[src/rtl/hamming_serial_tx_if.sv]
// Handshake and line-side signal bundle for the Hamming(7,4) serial transmitter.
//   in_valid / in_ready : nibble handshake (producer drives valid, transmitter drives ready)
//   in_data [0:3]       : data nibble d[0..3]
//   err_en / err_pos    : optional single-bit error injection, sampled with the nibble
//   code_out [0:6]      : codeword latched at acceptance (including any injected error)
//   tx                  : serial line, idles high
//   busy / done         : frame in progress / one-cycle end-of-frame pulse
// Modports: master = nibble producer, slave = transmitter.
interface hamming_serial_tx_if;
    logic       in_valid;
    logic       in_ready;
    logic [0:3] in_data;
    logic       err_en;
    logic [2:0] err_pos;
    logic [0:6] code_out;
    logic       tx;
    logic       busy;
    logic       done;

    modport master (
        output in_valid, in_data, err_en, err_pos,
        input  in_ready, code_out, tx, busy, done
    );

    modport slave (
        input  in_valid, in_data, err_en, err_pos,
        output in_ready, code_out, tx, busy, done
    );
endinterface

[src/rtl/hamming_serial_tx.sv]
// Hamming(7,4) encoder and framed serial transmitter.
// Ports:
//   clk   : system clock, rising edge
//   rst_n : asynchronous active-low reset; aborts any frame in progress
//   bus   : hamming_serial_tx_if.slave (nibble handshake, error injection, codeword, tx line,
//           busy, done)
// Frame: start bit (0), code bits h0..h6, stop bit (1); CLKS_PER_BIT cycles per bit.
// Codeword: h0=d0 h1=d1 h2=d2 h3=d0^d1^d2 h4=d3 h5=d0^d1^d3 h6=d0^d2^d3.
module hamming_serial_tx #(
    parameter int unsigned CLKS_PER_BIT = 4
) (
    input  logic                      clk,
    input  logic                      rst_n,
    hamming_serial_tx_if.slave        bus
);
    localparam int unsigned TimerW = (CLKS_PER_BIT > 1) ? $clog2(CLKS_PER_BIT) : 1;
    localparam logic [TimerW-1:0] TimerLast = TimerW'(CLKS_PER_BIT - 1);

    typedef enum logic [1:0] {StIdle, StStart, StData, StStop} state_e;

    state_e            state_q, state_d;
    logic [TimerW-1:0] timer_q, timer_d;
    logic [2:0]        idx_q, idx_d;
    logic [0:6]        code_q, code_d;
    logic              done_q, done_d;
    logic [0:6]        code_enc;
    logic              bit_end;

    // Encoder with optional single-bit flip; err_pos == 7 means no flip.
    always_comb begin
        code_enc = {bus.in_data[0],
                    bus.in_data[1],
                    bus.in_data[2],
                    bus.in_data[0] ^ bus.in_data[1] ^ bus.in_data[2],
                    bus.in_data[3],
                    bus.in_data[0] ^ bus.in_data[1] ^ bus.in_data[3],
                    bus.in_data[0] ^ bus.in_data[2] ^ bus.in_data[3]};
        if (bus.err_en && (bus.err_pos != 3'd7)) begin
            code_enc[bus.err_pos] = ~code_enc[bus.err_pos];
        end
    end

    assign bit_end = (timer_q == TimerLast);

    always_comb begin
        state_d = state_q;
        timer_d = timer_q;
        idx_d   = idx_q;
        code_d  = code_q;
        done_d  = 1'b0;
        unique case (state_q)
            StIdle: begin
                if (bus.in_valid) begin
                    code_d  = code_enc;
                    timer_d = '0;
                    idx_d   = '0;
                    state_d = StStart;
                end
            end
            StStart: begin
                if (bit_end) begin
                    timer_d = '0;
                    idx_d   = '0;
                    state_d = StData;
                end else begin
                    timer_d = timer_q + TimerW'(1);
                end
            end
            StData: begin
                if (bit_end) begin
                    timer_d = '0;
                    if (idx_q == 3'd6) begin
                        state_d = StStop;
                    end else begin
                        idx_d = idx_q + 3'd1;
                    end
                end else begin
                    timer_d = timer_q + TimerW'(1);
                end
            end
            StStop: begin
                if (bit_end) begin
                    timer_d = '0;
                    done_d  = 1'b1;
                    state_d = StIdle;
                end else begin
                    timer_d = timer_q + TimerW'(1);
                end
            end
            default: state_d = StIdle;
        endcase
    end

    always_ff @(posedge clk or negedge rst_n) begin
        if (!rst_n) begin
            state_q <= StIdle;
            timer_q <= '0;
            idx_q   <= '0;
            code_q  <= '0;
            done_q  <= 1'b0;
        end else begin
            state_q <= state_d;
            timer_q <= timer_d;
            idx_q   <= idx_d;
            code_q  <= code_d;
            done_q  <= done_d;
        end
    end

    // Line and status outputs decode registered state only.
    always_comb begin
        bus.tx = 1'b1;
        unique case (state_q)
            StStart: bus.tx = 1'b0;
            StData:  bus.tx = code_q[idx_q];
            default: bus.tx = 1'b1;
        endcase
    end

    assign bus.in_ready = (state_q == StIdle);
    assign bus.busy     = (state_q != StIdle);
    assign bus.code_out = code_q;
    assign bus.done     = done_q;
endmodule

[src/flat_wrapper.sv]
// flat-port wrapper written by rule: the top's interface ports become plain ports
module hamming_serial_tx_flat 
#(
    parameter int unsigned CLKS_PER_BIT = 4
)
  (clk, rst_n, bus_in_valid, bus_in_data, bus_err_en, bus_err_pos, bus_in_ready, bus_code_out, bus_tx, bus_busy, bus_done);
  hamming_serial_tx_if bus_i ();
  input  logic clk;
  input  logic rst_n;
  input wire logic [$bits(bus_i.in_valid)-1:0] bus_in_valid;
  input wire logic [$bits(bus_i.in_data)-1:0] bus_in_data;
  input wire logic [$bits(bus_i.err_en)-1:0] bus_err_en;
  input wire logic [$bits(bus_i.err_pos)-1:0] bus_err_pos;
  output wire logic [$bits(bus_i.in_ready)-1:0] bus_in_ready;
  output wire logic [$bits(bus_i.code_out)-1:0] bus_code_out;
  output wire logic [$bits(bus_i.tx)-1:0] bus_tx;
  output wire logic [$bits(bus_i.busy)-1:0] bus_busy;
  output wire logic [$bits(bus_i.done)-1:0] bus_done;
  assign bus_i.in_valid = bus_in_valid;
  assign bus_i.in_data = bus_in_data;
  assign bus_i.err_en = bus_err_en;
  assign bus_i.err_pos = bus_err_pos;
  assign bus_in_ready = bus_i.in_ready;
  assign bus_code_out = bus_i.code_out;
  assign bus_tx = bus_i.tx;
  assign bus_busy = bus_i.busy;
  assign bus_done = bus_i.done;
  hamming_serial_tx #(.CLKS_PER_BIT(CLKS_PER_BIT)) u_core (.clk(clk), .rst_n(rst_n), .bus(bus_i));
endmodule
[config.mk]
export PLATFORM = asap7
export DESIGN_NAME = hamming_serial_tx_flat
export DESIGN_NICKNAME = d
export VERILOG_FILES = /design/src/rtl/hamming_serial_tx_if.sv /design/src/rtl/hamming_serial_tx.sv /design/src/flat_wrapper.sv
export SDC_FILE = /design/constraint.sdc
export NUM_CORES = 1
export LEC_CHECK = 0
export BUFFER_PORTS_ARGS = -buffer_cell BUFx4_ASAP7_75t_R
export CORE_ASPECT_RATIO = 0.9
export CORE_UTILIZATION = 51
export CORNER = TC
export CTS_BUF_LIST = BUFx16f_ASAP7_75t_R
export CTS_CLUSTER_SIZE = 20
export DETAILED_ROUTE_END_ITERATION = 10
export HOLD_SLACK_MARGIN = 6.0
export PLACE_DENSITY = 0.75
export SLEW_MARGIN = 20
export SYNTH_ARGS = -nofsm -noshare
export SYNTH_HDL_FRONTEND = slang
export SYNTH_SLANG_ARGS = --single-unit
[constraint.sdc]
# times in ps, capacitances in fF
create_clock -name clk -period 213 [get_ports clk]
set_clock_uncertainty 20 [all_clocks]
set_input_delay 21.3 -clock clk [delete_from_list [all_inputs] [get_ports clk]]
set_output_delay 21.3 -clock clk [all_outputs]
set_load 2 [all_outputs]
* Word level (Yosys, flattened, before mapping)
Index checks and enable logic that the tools add are counted.
** Storage, ports and cells
- Bits in registers :: 15
- Bits of input ports :: 11
- Output and inout bits :: 11
- Logic and storage cells :: 66
** Cells by class
- $add $sub $neg :: 2
- Order comparisons :: 3
- Equal/unequal tests :: 12
- Mux-type cells :: 27
- Bitwise operators :: 8
- Reduce and logical (&&, ||, !) cells :: 9
** Operator list (number)
- two-way mux 2 bit :: 7
- two-way mux 3 bit :: 4
- AND reduction 5 bit :: 2
- one-hot mux 3 bit (3 select lines) :: 1
- >= comparator 4 bit, second input constant :: 2
- != test 2 x 1 -> 1 bit, second input constant :: 4
- inverter 3 -> 4 bit :: 2
- one-hot mux 2 bit (4 select lines) :: 1
- bitwise mux 7 bit :: 1
- two-way mux 1 bit :: 7
- two-way mux 7 bit :: 1
- binary-select mux 1 bit (select 3 bit) :: 2
- equality test 2 bit, second input constant :: 3
- XOR 1 bit :: 5
- < comparator 4 x 1 -> 1 bit, second input constant :: 1
- != test 2 bit, second input constant :: 2
- one-hot mux 2 bit (2 select lines) :: 1
- adder 3 x 1 -> 3 bit, second input constant :: 1
- demux 1 bit (select 3 bit) :: 1
- equality test 3 bit, second input constant :: 1
- != test 3 bit, second input constant :: 1
- nonzero test 3 bit :: 1
- OR reduction 3 bit :: 1
- adder 2 x 1 -> 2 bit, second input constant :: 1
- other kinds (7) :: 8

* Depth between registers and ports, before layout
- Depth in word-level cells :: 8
- Depth in mapped cells :: 6
- Mapped depth without buffers :: 5

* Worst setup path before layout
Ideal clock, no wire load.
- Kind :: flip-flop to flip-flop
- Start :: reg u_core.state_q[0]
- End :: reg u_core.code_q (netlist bit u_core.bus.code_out[6])
- Library setup time :: 8.5 ps
- Arrival :: 216.0 ps
- Setup slack :: -31.5 ps
- Cell stages (with the launch flop) :: 6
- Clock period less this slack :: 244.5 ps
- Cells stage by stage :: DFFASRHQNx1 -> NAND2x2 -> INVx4 -> NAND2x1 -> OR5x1 -> OA211x2
** Between the ends
- Longest elaborated chain between the ends :: 2
** RTL lines
- start, declared :: line hamming_serial_tx.sv:21 : state_e state_q, state_d;
- start signal, assigned :: line hamming_serial_tx.sv:96 : state_q <= StIdle;
- start signal, assigned :: line hamming_serial_tx.sv:102 : state_q <= state_d;
- zero test 2 bit
- net bus_in_ready :: line flat_wrapper.sv:14 : output wire logic [$bits(bus_i.in_ready)-1:0] bus_in_ready;
- AND reduction 2 bit (no source line)
- end signal, assigned :: line hamming_serial_tx.sv:105 : code_q <= code_d;
- end, declared :: line hamming_serial_tx.sv:24 : logic [0:6] code_q, code_d;
The timed path passes the listed nets, and every way through them passes these cells.
A chain may end at the register's enable or synchronous reset.

* Worst setup path in the final report
- Start :: reg u_core.idx_q[0]
- End :: out bus_tx
** Between the ends
- Longest elaborated chain between the ends :: 5
** RTL lines
- start, declared :: line hamming_serial_tx.sv:23 : logic [2:0] idx_q, idx_d;
- start signal, assigned :: line hamming_serial_tx.sv:104 : idx_q <= idx_d;
- inverter 3 -> 4 bit (not written as such) :: line hamming_serial_tx.sv:115 : StData: bus.tx = code_q[idx_q];
- binary-select mux 1 bit (select 3 bit) :: line hamming_serial_tx.sv:115
- two-way mux 1 bit (not written as such) (2 in series) :: line hamming_serial_tx.sv:115
- one-hot mux 1 bit (2 select lines) :: line hamming_serial_tx.sv:113 : unique case (state_q)
- end, declared :: line flat_wrapper.sv:16 : output wire logic [$bits(bus_i.tx)-1:0] bus_tx;
Every way passes these cells. The select of a mux whose other input is x is not followed.

==> key figures <==
Placement
  – Post-DP HPWL: 288 um
  – I/O Buffers: 21
  – Final GP Congestion: 0.499
  – DP Area: 23.6 sq um

Clocking
  – Clock transition at path regs: 9 ps
  – Root buffer cell: BUFx16f
  – H-tree levels: 1
  – Worst-Skew Late Latency: 36 ps
  – Total CTS buffers: 3
  – Sink Count: 15
  – CTS tree: done
  – Clock Path Buffers: 2

Power and ir drop
  – Peak supply drop: 7820 uV
  – P_sw: ~0.00026 W
  – Leakage: ~22 nW
  – Power Internal: 0.000508 W
  – Sw Ratio: 0.339
  – Power per cell area: 29800 mW/mm^2
  – Part of the power in the clock network: 0.176
  – Combinational share of power: 0.626
  – Sequential power share: 0.198

Timing
  – Unrepaired setup endpoints after global routing: true
  – Final worst slack: -73.3 ps
  – Min Tclk post-route: 286 ps
  – Setup TNS: -237 ps
  – Peak Freq: 3490 MHz
  – Slew HR: 0.789
  – Worst Tran Pin Value: between 60 and 70 ps
  – Max-slew violations: 0
  – Period utilization: 1.34
  – Final-report hold violation count: 0
  – Min Hold Slack: 8.75 ps
  – Final setup fails: 15

Synth
  – Synthesized instance count: 135
  – Commonest register cell after synthesis: DFFASRHQNx1
  – Synth Warn #: 1
  – Area of the mapped netlist: about 17 sq um
  – Top post-synthesis cells by area: DFFASRHQNx1 (34%), AO21x1 (8.8%), XNOR2x2 (5.7%), INVx1 (5.4%), NOR2x1 (4.7%)
  – List of most frequent post-synthesis cells: INVx1 (21), AO21x1 (17), DFFASRHQNx1 (15)
  – Cell taking the most area after synthesis: DFFASRHQNx1
  – Post-synthesis register bit count: 15
  – Avg Synthesized Cell Area: 0.125 sq um
  – Distinct cells, synth: 28
  – Most common cell in the netlist: INVx1
  – Yosys top cell area share: 0.336
  – Register area share after synthesis: 0.336
  – Asr flop ratio synth: 1.00

Routing
  – Vias/cell: around 6.1
  – DR DRC count: 0
  – Average routed wire per standard cell: about 1.5 um
  – Number of nets still failing antenna checks after routing: 0
  – Vias: roughly 1500
  – First drt pass iteration count: 2
  – Routed M2 length: about 140 um
  – WL M4: 28 um
  – Max Used Layer: M5
  – WL M3: 191 um
  – Iteration-0 DRC Markers: 37
  – Final wirelength: approximately 380 um

Finish
  – Sequential Area: 5.69 sq um
  – Multi-input gate area in the final layout: 9.84 sq um
  – Layout area overhead: 52.5%
  – Post-Route Utilization: 0.838
  – Final Instance Area: between 20 and 30 sq um
  – Final #Nets: roughly 220
  – N_diodes: 0
  – Fraction of final layout cells sized beyond drive strength 1: 0.462
  – Fillers: 134

Global routing
  – Global-route wire length before repair: 635 um
  – Largest net degree at the start of global routing: 16
  – Vias in the first global route: 1435
  – Grt ovf: 0
  – Global-route usage over all layers: 0.0825

Die
  – Die H: 7.46 um
  – Starting Density: 0.550
  – FP Rows: 19
  – Std-Cell Core Area: 30.7 sq um
  – DIE AREA: between 60 and 70 sq um
  – I/O pin count: 22
  – Die width: 8.07 um

Run
  – Max-cap violation count: 0

Worst setup path
  – CP max stage delay: 59 ps
  – FF-to-FF Start: u_core.idx_q[1]
  – Kind of cell adding the most delay to the critical path: flip-flops
  – Setup CP Type: reg2out
  – Crit. Startpoint: u_core.idx_q[0]
  – Worst-path cell chain: BUFx6f > AND2x4 > AO21x1 > OR3x1 > AO32x1 > INVx1 > BUFx4f
  – Worst path buffer plus inverter count: 3
  – Crit path capture: bus_tx
  – CP startpoint kind: register
  – Critical Path Stages: 7
  – CP max FO: 5
  – R2R cell count: 6
  – Critical Path RT: roughly 170 ps
  – CP arrival: 245 ps
  – Critical path's slowest cell: DFFASRHQNx1
  – R2R setup slack: -25 ps
  – R2R Path End: u_core.idx_q[2]
  – Critical Path End Type: output pin

Outcome
  – Failing checks: setup timing
  – Outcome: complete, but fails checks

Worst hold path
  – Min-delay worst type: in2reg
## worst register-to-register path: cells and delay by family, from the launching register on
family | cells | stage delay (ps)
simple gates | 1 | 11
flops | 1 | 69
compound gates | 4 | 92
buf+inv | 1 | 29
## cells in the final DEF (no fill, tap or decap), types with 3 or more instances in the layout
cell type and instances:
AND2x2 3, AND3x1 4, AND4x1 6, AO21x1 17, BUFx16f 3, BUFx3 30, BUFx4 18, BUFx6f 11
DFFASRHQNx1 15, INVx1 20, NAND2x1 5, NOR2x1 8, OA211x2 5, OA21x2 5, OAI21x1 4, OR3x1 8
TIEHIx1 15, XNOR2x2 6
## cells by family (layout without fill, tap and decap cells)
logic type / after synthesis / count (layout) / synth area share
AND/OR/NAND/NOR: 45 / 45 / 0.251
flip-flops: 15 / 15 / 0.336
buffers and inverters: 28 / 89 / 0.0897
AO/OA/AOI/OAI: 38 / 38 / 0.242
other: 1 / 15 / 0.00259
XOR/XNOR: 8 / 8 / 0.0777
## power by group through the flow
stage / registers, W / clock network, W / logic, W
after global placement: 0.000153 / 0 / 0.000428
after CTS: 0.000153 / 0.000135 / 0.000478
final: 0.000152 / 0.000135 / 0.000481
after detailed placement: 0.000153 / 0 / 0.000434
after floorplan: 0.000157 / 0 / 0.000264
after global routing: 0.000155 / 0.000139 / 0.000499
## stage by stage
| stage | power [W] | cells | worst slack, ps |
|---|---|---|---|
| after floorplan | 0.000421 | 149 | -20.5 |
| after global placement | 0.000581 | 235 | -39.2 |
| after detailed placement | 0.000588 | 235 | -41.1 |
| after CTS | 0.000765 | 248 | -76.9 |
| after global routing | 0.000793 | 248 | -79.6 |
| final | 0.000769 | 248 | -73.3 |
## layout make-up
cell class              count  area share
clock buffers               3      0.0373
clock inverters             1     0.00226
inverters                  22      0.0396
multi-input cells          91       0.382
flip-flops and latches     15       0.221
well taps                  38      0.0430
tie cells                  15      0.0255
repair buffers             63       0.250
## sequential cells by signal, summed over array words and instances, names as in the netlist
signal	cells
u_core.state_q	2
u_core.idx_q	3
u_core.timer_q	2
u_core.bus.code_out	7
u_core.bus.done	1
## routing by layer
layer / track usage / vias up
M7: 0 / -
M2: 0.167 / 818
M5: 0.0477 / 0
M3: 0.170 / 89
M6: 0 / 0
M4: 0.0196 / 16
M1: - / 594
## worst min path at each step
| stage | start | to | cells after the start |
|---|---|---|---|
| after floorplan | rst_n | u_core.bus.code_out[0] | 0 |
| after global placement | rst_n | u_core.timer_q[1] | 1 |
| after detailed placement | rst_n | u_core.bus.code_out[4] | 1 |
| after CTS | bus_in_valid | u_core.timer_q[0] | 3 |
| final | bus_in_valid | u_core.timer_q[0] | 3 |
| after global routing | bus_in_valid | u_core.timer_q[0] | 3 |
## repair_timing
item	in CTS	in global routing
hold endpoints to repair	15	0
gates cloned	1	0
resized for setup	10	1
setup buffers	6	1
hold buffers	2	0
pin swaps	9	7
endpoints found under the setup margin	15	16
Power figures use the tool's default switching activity.
